$ cat config.mk
export PLATFORM = ihp-sg13g2
export DESIGN_NAME = serial_deserializer
export DESIGN_NICKNAME = d
export VERILOG_FILES = /design/src/rtl/deser_pkg.sv /design/src/rtl/deser_shift_reg.sv /design/src/rtl/serial_deserializer.sv
export SDC_FILE = /design/constraint.sdc
export NUM_CORES = 1
export LEC_CHECK = 0
export BUFFER_PORTS_ARGS = -buffer_cell sg13g2_buf_2
export CORE_AREA = 18 18 81 84
export DETAILED_ROUTE_END_ITERATION = 7
export DIE_AREA = 0 0 99 102
export PLACE_DENSITY = 0.68
export SLEW_MARGIN = 30
export SYNTH_ARGS = -nofsm -noshare
export SYNTH_HDL_FRONTEND = slang
export SYNTH_HIERARCHICAL = 1
export SYNTH_SLANG_ARGS = --single-unit
$ cat constraint.sdc
create_clock -name clk -period 1.03 [get_ports clk]
set_input_delay 0.0515 -clock clk [delete_from_list [all_inputs] [get_ports clk]]
set_output_delay 0.0515 -clock clk [all_outputs]
set_load 0.01 [all_outputs]
$ cat src/rtl/deser_pkg.sv
// -----------------------------------------------------------------------------
// deser_pkg
// Shared definitions for the serial deserializer:
//   deser_state_e : FSM state encoding (S_DATA collects data bits, S_PAR waits
//                   for the trailing parity bit when parity is built in)
//   DEF_WIDTH     : default number of data bits per frame
//   cnt_width()   : width of the bit counter for a given frame width
// -----------------------------------------------------------------------------
package deser_pkg;

    typedef enum logic [0:0] {
        S_DATA = 1'b0,
        S_PAR  = 1'b1
    } deser_state_e;

    localparam int DEF_WIDTH = 8;

    // clog2 of the frame width, never less than one bit so the counter
    // always has a legal declaration.
    function automatic int cnt_width(input int w);
        int cw;
        cw = $clog2(w);
        return (cw < 1) ? 1 : cw;
    endfunction

endpackage

$ cat src/rtl/deser_shift_reg.sv
// -----------------------------------------------------------------------------
// deser_shift_reg
// WIDTH-bit MSB-first shift register. Each enabled cycle shifts the register
// left by one and inserts din at bit 0, so after WIDTH shifts the first bit
// taken sits in q[WIDTH-1].
// Ports:
//   clk      : clock, rising edge
//   rst      : asynchronous active-low reset, clears the register
//   shift_en : shift in din this cycle
//   din      : serial input bit
//   q        : current register contents
// -----------------------------------------------------------------------------
module deser_shift_reg
    import deser_pkg::*;
#(
    parameter int WIDTH = DEF_WIDTH
) (
    input  logic             clk,
    input  logic             rst,
    input  logic             shift_en,
    input  logic             din,
    output logic [WIDTH-1:0] q
);

    logic [WIDTH-1:0] q_reg;

    always_ff @(posedge clk or negedge rst) begin
        if (!rst) begin
            q_reg <= '0;
        end else if (shift_en) begin
            q_reg <= {q_reg[WIDTH-2:0], din};
        end
    end

    assign q = q_reg;

endmodule

$ cat src/rtl/serial_deserializer.sv
// -----------------------------------------------------------------------------
// serial_deserializer
// Collects serial bits (MSB first) into WIDTH-bit words and presents them on
// a single-entry valid/ready output buffer. The serial side has no
// back-pressure: a word completed while the buffer is still full is dropped
// and the sticky overflow flag is raised.
//
// Optional feature: define DESER_PARITY_EN to append one even-parity bit to
// every frame and add the parity_err output.
//
// Ports:
//   clk        : clock, rising edge
//   rst        : asynchronous active-low reset
//   din        : serial data bit
//   din_valid  : din is sampled only when this is 1
//   dout       : assembled word
//   dout_valid : dout holds an unconsumed word
//   dout_ready : consumer accepts dout when dout_valid is also 1
//   overflow   : sticky, set when a completed word is dropped
//   parity_err : (DESER_PARITY_EN only) word in dout failed its parity check
// -----------------------------------------------------------------------------
module serial_deserializer
    import deser_pkg::*;
#(
    parameter int WIDTH = DEF_WIDTH
) (
    input  logic             clk,
    input  logic             rst,
    input  logic             din,
    input  logic             din_valid,
    output logic [WIDTH-1:0] dout,
    output logic             dout_valid,
    input  logic             dout_ready,
`ifdef DESER_PARITY_EN
    output logic             overflow,
    output logic             parity_err
`else
    output logic             overflow
`endif
);

    localparam int              CW   = cnt_width(WIDTH);
    localparam logic [CW-1:0]   LAST = CW'(WIDTH - 1);

    deser_state_e     state_reg, state_next;
    logic [CW-1:0]    cnt_reg, cnt_next;
    // Frame completed on the previous edge; the word is moved into the
    // output buffer on the following edge, once the shift register holds it.
    logic             done_reg, done_next;
    logic             shift_en;
    logic [WIDTH-1:0] shift_q;

    logic [WIDTH-1:0] dout_reg;
    logic             dout_valid_reg;
    logic             overflow_reg;

`ifdef DESER_PARITY_EN
    logic             perr_pend_reg, perr_pend_next;
    logic             parity_err_reg;
`endif

    deser_shift_reg #(
        .WIDTH    (WIDTH)
    ) u_shift (
        .clk      (clk),
        .rst      (rst),
        .shift_en (shift_en),
        .din      (din),
        .q        (shift_q)
    );

    // ------------------------------------------------------------------
    // Bit counter / FSM
    // ------------------------------------------------------------------
    always_ff @(posedge clk or negedge rst) begin
        if (!rst) begin
            state_reg <= S_DATA;
            cnt_reg   <= '0;
            done_reg  <= 1'b0;
        end else begin
            state_reg <= state_next;
            cnt_reg   <= cnt_next;
            done_reg  <= done_next;
        end
    end

`ifdef DESER_PARITY_EN
    always_ff @(posedge clk or negedge rst) begin
        if (!rst) begin
            perr_pend_reg <= 1'b0;
        end else begin
            perr_pend_reg <= perr_pend_next;
        end
    end
`endif

    always_comb begin
        state_next = state_reg;
        cnt_next   = cnt_reg;
        done_next  = 1'b0;
        shift_en   = 1'b0;
`ifdef DESER_PARITY_EN
        perr_pend_next = perr_pend_reg;
`endif
        if (din_valid) begin
            case (state_reg)
                S_DATA: begin
                    shift_en = 1'b1;
                    if (cnt_reg == LAST) begin
`ifdef DESER_PARITY_EN
                        // Counter parks on the last data bit until the
                        // parity bit arrives.
                        state_next = S_PAR;
`else
                        cnt_next  = '0;
                        done_next = 1'b1;
`endif
                    end else begin
                        cnt_next = cnt_reg + 1'b1;
                    end
                end
`ifdef DESER_PARITY_EN
                S_PAR: begin
                    // Data bits are complete in the shift register; din is
                    // the parity bit. Even parity: total XOR must be zero.
                    state_next     = S_DATA;
                    cnt_next       = '0;
                    done_next      = 1'b1;
                    perr_pend_next = (^shift_q) ^ din;
                end
`endif
                default: begin
                    state_next = S_DATA;
                    cnt_next   = '0;
                end
            endcase
        end
    end

    // ------------------------------------------------------------------
    // Single-entry output buffer
    // ------------------------------------------------------------------
    always_ff @(posedge clk or negedge rst) begin
        if (!rst) begin
            dout_reg       <= '0;
            dout_valid_reg <= 1'b0;
            overflow_reg   <= 1'b0;
`ifdef DESER_PARITY_EN
            parity_err_reg <= 1'b0;
`endif
        end else if (done_reg) begin
            // A handshake on this same edge frees the entry for the new word.
            if (!dout_valid_reg || dout_ready) begin
                dout_reg       <= shift_q;
                dout_valid_reg <= 1'b1;
`ifdef DESER_PARITY_EN
                parity_err_reg <= perr_pend_reg;
`endif
            end else begin
                overflow_reg <= 1'b1;
            end
        end else if (dout_valid_reg && dout_ready) begin
            dout_valid_reg <= 1'b0;
        end
    end

    assign dout       = dout_reg;
    assign dout_valid = dout_valid_reg;
    assign overflow   = overflow_reg;
`ifdef DESER_PARITY_EN
    assign parity_err = parity_err_reg;
`endif

endmodule

$ cat ihp-sg13g2_excerpts/config.mk
# Excerpt of ihp-sg13g2/config.mk
# The design's config.mk overrides what is set with ?=.
export DONT_USE_CELLS += \
sg13g2_lgcp_1 \
sg13g2_sighold \
sg13g2_slgcp_1 \
sg13g2_dfrbp_2
export MIN_ROUTING_LAYER    ?= Metal2
export MAX_ROUTING_LAYER    ?= Metal5
$ cat ihp-sg13g2_excerpts/tech.lef
# Excerpt of ihp-sg13g2/lef/sg13g2_tech.lef
LAYER Metal2
  TYPE ROUTING ;
  DIRECTION VERTICAL ;
  PITCH 0.48 ;
  WIDTH 0.20 ;
END Metal2
LAYER Metal3
  TYPE ROUTING ;
  DIRECTION HORIZONTAL ;
  PITCH 0.42 ;
  WIDTH 0.20 ;
END Metal3
LAYER Metal4
  TYPE ROUTING ;
  DIRECTION VERTICAL ;
  PITCH 0.48 ;
  WIDTH 0.20 ;
END Metal4
LAYER Metal5
  TYPE ROUTING ;
  DIRECTION HORIZONTAL ;
  PITCH 0.42 ;
  WIDTH 0.20 ;
END Metal5
# Excerpt of ihp-sg13g2/lef/sg13g2_stdcell.lef
SITE CoreSite
  CLASS CORE ;
  SIZE 0.48 BY 3.78 ;
END CoreSite
$ cat ihp-sg13g2_excerpts/setRC.tcl
# Excerpt of ihp-sg13g2/setRC.tcl
# Resistance in kohm and capacitance in pF, per um of wire. Final timing uses extracted values instead.
set_layer_rc -layer Metal2 -resistance 2.53519E-03 -capacitance 1.69121E-04
set_layer_rc -layer Metal3 -resistance 1.54329E-03 -capacitance 1.82832E-04
set_layer_rc -layer Metal4 -resistance 6.31424E-04 -capacitance 1.66454E-04
set_layer_rc -layer Metal5 -resistance 6.84051E-04 -capacitance 8.57431E-05
set_wire_rc -signal -resistance 2.07259E-03 -capacitance 1.73072E-04
set_wire_rc -clock -resistance 2.48603E-03 -capacitance 1.44812E-04
$ cat ihp-sg13g2_excerpts/cells.lib
/* Excerpt of the cell library that the flow read, with its values unchanged. Cells: for some kinds
   of gate, the type with the most instances after synthesis of the first run. It also covers part
   of the worst setup path after layout of the first run. Delay tables are given for some arcs of
   that path. Where several tables fit an arc's edges, the slowest sets its delay; tables that set
   no delay on this path are left out. Further tables are examples, with their first few index
   points only. Other cells, attributes and tables are omitted. */
/* ihp-sg13g2/lib/sg13g2_stdcell_typ_1p20V_25C.lib */
library (sg13g2_stdcell_typ_1p20V_25C) {
  delay_model : table_lookup;
  capacitive_load_unit (1,pf);
  leakage_power_unit : "1pW";
  time_unit : "1ns";
  voltage_unit : "1V";
  nom_temperature : 25;
  nom_voltage : 1.2;
  operating_conditions (sg13g2_stdcell_typ_1p20V_25C) {
    process : 1;
    temperature : 25;
    voltage : 1.2;
  }
  lu_table_template (TIMING_DELAY_7x7ds1) {
    variable_1 : input_net_transition;
    variable_2 : total_output_net_capacitance;
  }
  power_lut_template (passive_POWER_7x1ds1) {
    variable_1 : input_transition_time;
  }
  cell (sg13g2_dfrbpq_1) {
    area : 48.9888;
    cell_leakage_power : 510.516;
    pin (Q) {
      direction : "output";
      function : "IQ";
    }
    pin (CLK) {
      direction : "input";
      capacitance : 0.00276968;
      internal_power () {
        rise_power (passive_POWER_7x1ds1) {
          index_1 ("0.0186, 0.0966, 0.174");
          values ( \
            "0.0110468, 0.0106605, 0.0106869" \
          );
        }
      }
    }
    pin (D) {
      direction : "input";
      capacitance : 0.00141962;
    }
    pin (RESET_B) {
      direction : "input";
      capacitance : 0.00508666;
    }
    ff (IQ,IQN) {
      clear : "RESET_B'";
      clocked_on : "CLK";
      next_state : "D";
    }
  }
  cell (sg13g2_dlygate4sd3_1) {
    area : 16.3296;
    pin (X) {
      direction : "output";
      function : "A";
      timing () {
        related_pin : "A";
        timing_sense : positive_unate;
        timing_type : combinational;
        cell_rise (TIMING_DELAY_7x7ds1) {
          index_1 ("0.0186, 0.0966, 0.174, 0.3294, 0.6408, 1.263, 2.5074");
          index_2 ("0.001, 0.0234, 0.039, 0.0648, 0.108, 0.18, 0.3");
          values ( \
            "0.345051, 0.422955, 0.467798, 0.540285, 0.660611, 0.859992, 1.19218", \
            "0.385669, 0.463611, 0.508373, 0.581009, 0.70106, 0.900757, 1.23277", \
            "0.415674, 0.493533, 0.53849, 0.610883, 0.731079, 0.930462, 1.26296", \
            "0.461351, 0.539393, 0.584227, 0.656789, 0.776793, 0.976513, 1.30874", \
            "0.528205, 0.60632, 0.651133, 0.723748, 0.843957, 1.04332, 1.37549", \
            "0.623385, 0.701443, 0.746487, 0.818748, 0.938895, 1.13876, 1.4709", \
            "0.743936, 0.822147, 0.867085, 0.939523, 1.05976, 1.25922, 1.59155" \
          );
        }
      }
    }
    pin (A) {
      direction : "input";
      capacitance : 0.00150175;
    }
  }
  cell (sg13g2_inv_1) {
    area : 5.4432;
    cell_leakage_power : 63.0032;
    pin (Y) {
      direction : "output";
      function : "!(A)";
    }
    pin (A) {
      direction : "input";
      capacitance : 0.00286745;
    }
  }
  cell (sg13g2_mux2_1) {
    area : 18.144;
    cell_leakage_power : 246.339;
    pin (X) {
      direction : "output";
      function : "(!S*A0)+(S*A1)";
      timing () {
        related_pin : "S";
        timing_sense : negative_unate;
        timing_type : combinational;
        when : "(A0 * !A1)";
        cell_fall (TIMING_DELAY_7x7ds1) {
          index_1 ("0.0186, 0.0966, 0.174, 0.3294, 0.6408, 1.263, 2.5074");
          index_2 ("0.001, 0.0234, 0.039, 0.0648, 0.108, 0.18, 0.3");
          values ( \
            "0.138607, 0.204684, 0.240811, 0.299048, 0.395457, 0.555442, 0.821987", \
            "0.171992, 0.237997, 0.274246, 0.332492, 0.428918, 0.58914, 0.855724", \
            "0.193266, 0.259153, 0.295551, 0.353757, 0.450214, 0.610351, 0.876965", \
            "0.223782, 0.289763, 0.326061, 0.384371, 0.480781, 0.640974, 0.90745", \
            "0.268417, 0.334422, 0.370815, 0.429111, 0.525507, 0.685743, 0.952196", \
            "0.330238, 0.396961, 0.433315, 0.491585, 0.588106, 0.748273, 1.01484", \
            "0.412935, 0.481315, 0.517845, 0.576458, 0.672935, 0.833431, 1.0999" \
          );
        }
      }
    }
    pin (A0) {
      direction : "input";
      capacitance : 0.00278055;
    }
    pin (A1) {
      direction : "input";
      capacitance : 0.00288461;
    }
    pin (S) {
      direction : "input";
      capacitance : 0.00505031;
    }
  }
}
# Use of the excerpt's cells after synthesis of the first run
# synth_cells_by_type
lib_cell,n,area_um2
dfrbpq_1,22,1077.8
mux2_1,16,290.3
inv_1,3,16.3
other types (9),11,154.2
all cells,52,1538.6

# Slew, load and delay along the final worst setup path of the first run
# With extracted wires. A load is pins plus wire; the timer also models wire resistance, so a delay can differ from the table's value at that load.
# layout_launch
kind,input-to-reg
input_arrival_ns,0.0515
# layout_path_arcs
lib_cell,pins,edge_in_out,input_wire_delay_ns,input_slew_ns,fanout,load_pF,cell_delay_ns
dlygate4sd3_1,A -> X,rise -> rise,0.0000,0.0000,1,0.0037,0.3447
buf_2,A -> X,rise -> rise,0.0000,0.0369,4,0.0171,0.0896
buf_2,A -> X,rise -> rise,0.0001,0.0454,8,0.0506,0.1444
mux2_1,S -> X,rise -> fall,0.0003,0.1096,1,0.0043,0.1853
# layout_capture
arrival_ns,0.8160
t_required_ns,1.1067
slack_ns,0.2907

==> summary.txt, run 1 <==
Most frequent cell after synthesis -> dfrbpq_1
Footprint of the multi-input gates -> 399 um^2
FF+latch area -> 1080 um^2
Hold buffers post-CTS -> 0
Antenna viol nets, final -> 0
Post-CTS Setup Repair Bufs -> 0
Clk buf depth -> 2
Congestion Overflow GR -> 0
Max Clk Rate -> 1350 MHz
Fillers -> 239
Routed vias/inst -> 5.62
Metal4 Wirelength -> 0 um
Worst Hold End -> u_shift/q[0]$_DFFE_PN0P_
Routed vias -> 427
Largest net degree at the start of global routing -> 9
RR Endpoint -> dout[7]$_DFFE_PN0P_
Arr. time, crit path -> 0.82 ns
Critical path class -> in2reg
WL Metal3 -> 845 um
WP data required -> 1.11 ns
Avg WL per Cell -> 25.8 um
Skew final -> 0.00273 ns
PortBufs -> 14
Final HPWL DP -> 1460 um
Power, Total -> 2.36 mW
Final Non-Filler Cells -> 76
Predominant post-synthesis flop cell -> dfrbpq_1
1st-iter DRT viols -> 23
Critical Path Fanout Max -> 8
Resized cells post-CTS -> 0
Die Y -> 102 um
Vias in the first global route -> 467
GPL Wtd Cong -> 0.458
Clock Sinks -> 22
H-tree Lvls -> 2
Max-fanout violation count -> 0
Post-synth net total -> 57
Die X -> 99 um
Hold Path Stages -> 2
Pwr Density -> 1380 nW/um^2
Leakage -> 153 nW
Rel. slew slack -> 91.0%
Worst-Margin Slew -> 0.225 ns
Router iterations before antenna repair -> 3
Reg2Reg Setup Slack -> 0.34 ns
Site row count -> 17
Most frequent cells after synthesis -> dfrbpq_1, mux2_1, inv_1
Final slew viol count -> 0
Post-synth top area share -> 70.0%
Hold Vio Cnt, Final -> 0
Initial Util -> 38.4%
Worst skew pair latency -> 0.19 ns
Register area share after synthesis -> 70.0%
Routed Wire Length -> 1960 um
Synth unique cells -> 12
Worst reg2reg path depth -> 3
Kind of end point of the critical path -> flop
Die area -> 10,100 um^2
Clk root buf -> buf_2
VDD IR max -> 6.02 mV
Mapped Cells -> 52
Worst min-delay path class -> in2reg
First-pass GRT wire length -> 3150 um
Post-Syn Area -> 1540 um^2
GR Util All Layers -> 3.20%
Top Ports -> 15
Antenna diodes -> 0
Dpl cells -> 68
# nets final -> 81
Initial antenna violation count -> 0
Synth top area cells -> dfrbpq_1, mux2_1, buf_16, xnor2_1, inv_1
Status -> completed
Synthesis-stage register bit count -> 22
Reg-to-Reg Start -> dout_valid$_DFFE_PN0P_
Yosys top cell by area -> dfrbpq_1
Crit path launch type -> input pin
Residual DRC count -> 0
Max-Cap Viols -> 0
Synth warn -> 4
Worst-path clk slew -> 0.06 ns
Endpoints failing setup -> 0
Core area -> 4010 um^2
Metal2 WL -> 1120 um
Fraction of layout cells with a size suffix above 1 -> 28.9%
Clock period minus worst slack -> 0.739 ns
Fin crit share -> 71.8%
CTS tree -> built
RSZ-0062 raised after global routing -> no
TritonCTS Buffers -> 5
Tap cells -> 0
Area Growth Syn to Fin -> 11.6%
HP Start -> din
Setup_tns -> 0 ns
Synthesized area per cell -> 29.6 um^2
per-stage QoR:
step	hold WS, ns	instance area, um^2	utilization, %	setup WS [ns]
after floorplan	0.125	1540	-	0.374
after global placement	0.214	1640	41.0	0.369
after detailed placement	0.214	1640	41.0	0.344
after CTS	0.00620	1700	42.4	0.331
after global routing	0.0401	1720	42.8	0.277
final	0.0605	1720	42.8	0.291
logic make-up (layout without fill, tap and decap cells):
group | count (synthesis) | after routing | synth area share [%]
XOR/XNOR | 3 | 3 | 2.83
buffers and inverters | 4 | 28 | 4.01
AND/OR/NAND/NOR | 6 | 6 | 3.66
AO/OA/AOI/OAI | 1 | 1 | 0.590
flip-flops | 22 | 22 | 70.0
multiplexers | 16 | 16 | 18.9
final cells by class:
cell class                 count  area share, %
sequential                    22           62.8
inverter                       3          0.951
timing repair buffer          18           9.73
multi-input combinational     26           23.3
clock inverter                 2          0.634
clock buffer                   5           2.64
worst max-delay path by stage:
stage | slack [ns] | endpoint | cells after the start | from
after floorplan | 0.37 | dout[0]$_DFFE_PN0P_ | 3 | dout_valid$_DFFE_PN0P_
after global routing | 0.28 | dout[7]$_DFFE_PN0P_ | 3 | dout_valid$_DFFE_PN0P_
final | 0.29 | u_shift/q[0]$_DFFE_PN0P_ | 4 | din_valid
after CTS | 0.33 | dout[7]$_DFFE_PN0P_ | 3 | dout_valid$_DFFE_PN0P_
after global placement | 0.37 | dout[0]$_DFFE_PN0P_ | 3 | dout_valid$_DFFE_PN0P_
after detailed placement | 0.34 | dout[0]$_DFFE_PN0P_ | 3 | dout_valid$_DFFE_PN0P_
where the power goes:
group	total [mW]	internal, mW	switching [mW]
clock network	0.270	0.103	0.167
registers	1.69	1.57	0.119
logic	0.408	0.258	0.150
total	2.36	1.93	0.436
critical path, cell delays in order:
cell           delay, ns
dlygate4sd3_1       0.34
buf_2               0.09
buf_2               0.14
mux2_1              0.19
cells in the final DEF (no fill, tap or decap):
master	synthesis	final
buf_2	0	20
nand3_1	1	1
xnor2_1	2	2
inv_1	3	5
o21ai_1	1	1
nor2_1	1	1
nand2b_2	1	1
nand2_2	1	1
buf_1	0	2
mux2_1	16	16
xor2_1	1	1
nand2_1	2	2
dfrbpq_1	22	22
dlygate4sd3_1	0	1
per-layer routing:
metal | global-route usage (%) | share of wire, %
Metal2 | 8.56 | 57
Metal4 | 0 | 0
Metal5 | 0 | 0
Metal3 | 4.65 | 43
Power figures use the tool's default switching activity.
==> inputs of run 2 (changes only) <==
- clock period: 1.03 -> 0.8 ns (I/O delays scaled with it)
==> summary.txt, run 2 (same netlist as run 1, synthesis figures left out) <==
PortBufs -> 14
1st-iter DRT viols -> 19
Setup_tns -> 0 ns
Resized cells post-CTS -> 0
Switching Share -> 18.5%
Clock period minus worst slack -> 0.699 ns
Top Ports -> 15
Kind of end point of the critical path -> flop
VDD IR max -> 5.02 mV
Most frequent cells in the layout -> buf_2, dfrbpq_1, mux2_1
Tap cells -> 0
Residual DRC count -> 0
Worst min-delay path class -> in2reg
Setup WS post-layout -> 0.101 ns
Max-Cap Viols -> 0
Crit path launch type -> flop
Pwr Density -> 1780 nW/um^2
Antenna diodes -> 0
First-pass GRT wire length -> 3050 um
Critical path's slowest cell -> dfrbpq_1
Avg WL per Cell -> 24.1 um
Endpoints failing setup -> 0
Worst-path clk slew -> 0.06 ns
Antenna viol nets, final -> 0
Rel. slew slack -> 93.5%
Critical path class -> reg2reg
Arr. time, crit path -> 0.77 ns
Vias in the first global route -> 492
Skew final -> 0.00173 ns
Post-layout util -> 42.5%
Fraction of layout cells with a size suffix above 1 -> 32.0%
Max Clk Rate -> 1430 MHz
RSZ-0062 raised after global routing -> no
CTS tree -> built
Routed Wire Length -> 1810 um
DP Worst Slack -> 0.116 ns
GR Util All Layers -> 2.88%
Initial Util -> 38.4%
Fillers -> 235
Die area -> 10,100 um^2
H-tree Lvls -> 2
Sequential share of power -> 71.2%
Clk pwr share -> 11.5%
Post-CTS Setup Repair Bufs -> 0
Routed vias -> 429
Critical-path cell list -> nand2b_2 > nand2_2 > mux2_1
WP data required -> 0.87 ns
Max-fanout violation count -> 0
# nets final -> 80
Internal power -> 2.48 mW
Final slew viol count -> 0
Switching power -> 0.561 mW
TritonCTS Buffers -> 5
Die X -> 99 um
Hold buffers post-CTS -> 0
Critical Path Fanout Max -> 8
Router iterations before antenna repair -> 2
Site row count -> 17
Reg2Reg Setup Slack -> 0.10 ns
Congestion Overflow GR -> 0
Core area -> 4010 um^2
Leakage -> 155 nW
Area Growth Syn to Fin -> 10.7%
Clk buf depth -> 2
Final HPWL DP -> 1410 um
Clk root buf -> buf_2
Initial antenna violation count -> 0
Status -> completed
Worst-Margin Slew -> 0.163 ns
GPL Wtd Cong -> 0.458
Hold Vio Cnt, Final -> 0
Worst skew pair latency -> 0.19 ns
Logic pwr share -> 17.2%
Largest net degree at the start of global routing -> 9
Max incr delay on CP -> 0.20 ns
Fin crit share -> 87.4%
Routed vias/inst -> 5.72
Die Y -> 102 um
Clock Sinks -> 22
## run 2: cell types whose count changed in the layout (fill, tap and decap cells not counted), sizes merged
cell | previous run | this run
dlygate4sd3 | 1 | 0
## run 2: worst paths after layout
kind / from / endpoint / depth (start not counted)
setup / recovery: dout_valid$_DFFE_PN0P_ / dout[0]$_DFFE_PN0P_ / 3
hold / removal: din_valid / cnt_reg[0]$_DFFE_PN0P_ / 2
setup reg to reg: dout_valid$_DFFE_PN0P_ / dout[0]$_DFFE_PN0P_ / 3
hold reg to reg: cnt_reg[2]$_DFFE_PN0P_ / done_reg$_DFF_PN0_ / 2
max in group asynchronous: rst / u_shift/q[7]$_DFFE_PN0P_ / 2
min in group asynchronous: rst / dout[1]$_DFFE_PN0P_ / 1
## run 2: power by group through the flow
stage               Combinational, mW  Sequential [mW]  Clock (mW)
finish                          0.524             2.17       0.351
global route                    0.584             2.21       0.393
CTS                             0.543             2.18       0.359
detailed placement              0.540             2.20           0
global placement                0.528             2.19           0
floorplan                       0.286             2.20           0
## run 2: stage by stage
step / cells / hold WS, ns / cell area [um^2] / total power [mW]
after floorplan: 52 / 0.113 / 1540 / 2.49
after global placement: 68 / 0.203 / 1650 / 2.72
after detailed placement: 68 / 0.205 / 1650 / 2.74
after CTS: 75 / 0.000585 / 1700 / 3.08
after global routing: 75 / 0.00226 / 1700 / 3.19
final: 75 / 0.00696 / 1700 / 3.04
## run 2: final cells by class
class | instances | area (um^2) | area share [%]
multi-input combinational | 26 | 399 | 23.4
clock inverter | 2 | 10.9 | 0.639
sequential | 22 | 1080 | 63.3
clock buffer | 5 | 45.4 | 2.66
timing repair buffer | 17 | 154 | 9.05
inverter | 3 | 16.3 | 0.958
## run 2: critical path: cells and delay by family, from the launching register on
family / cells / cell delay (ns)
AND/OR/NAND/NOR: 2 / 0.21
flip-flops: 1 / 0.20
multiplexers: 1 / 0.18
## run 2: layer usage
| layer | wire [um] | vias to the layer above | GRT usage, % | part of all wire (%) |
|---|---|---|---|---|
| Metal1 | - | 236 | - | - |
| Metal2 | 934 | 193 | 7.05 | 52 |
| Metal3 | 873 | 0 | 4.68 | 48 |
| Metal4 | 0 | 0 | 0 | 0 |
| Metal5 | 0 | - | 0 | 0 |
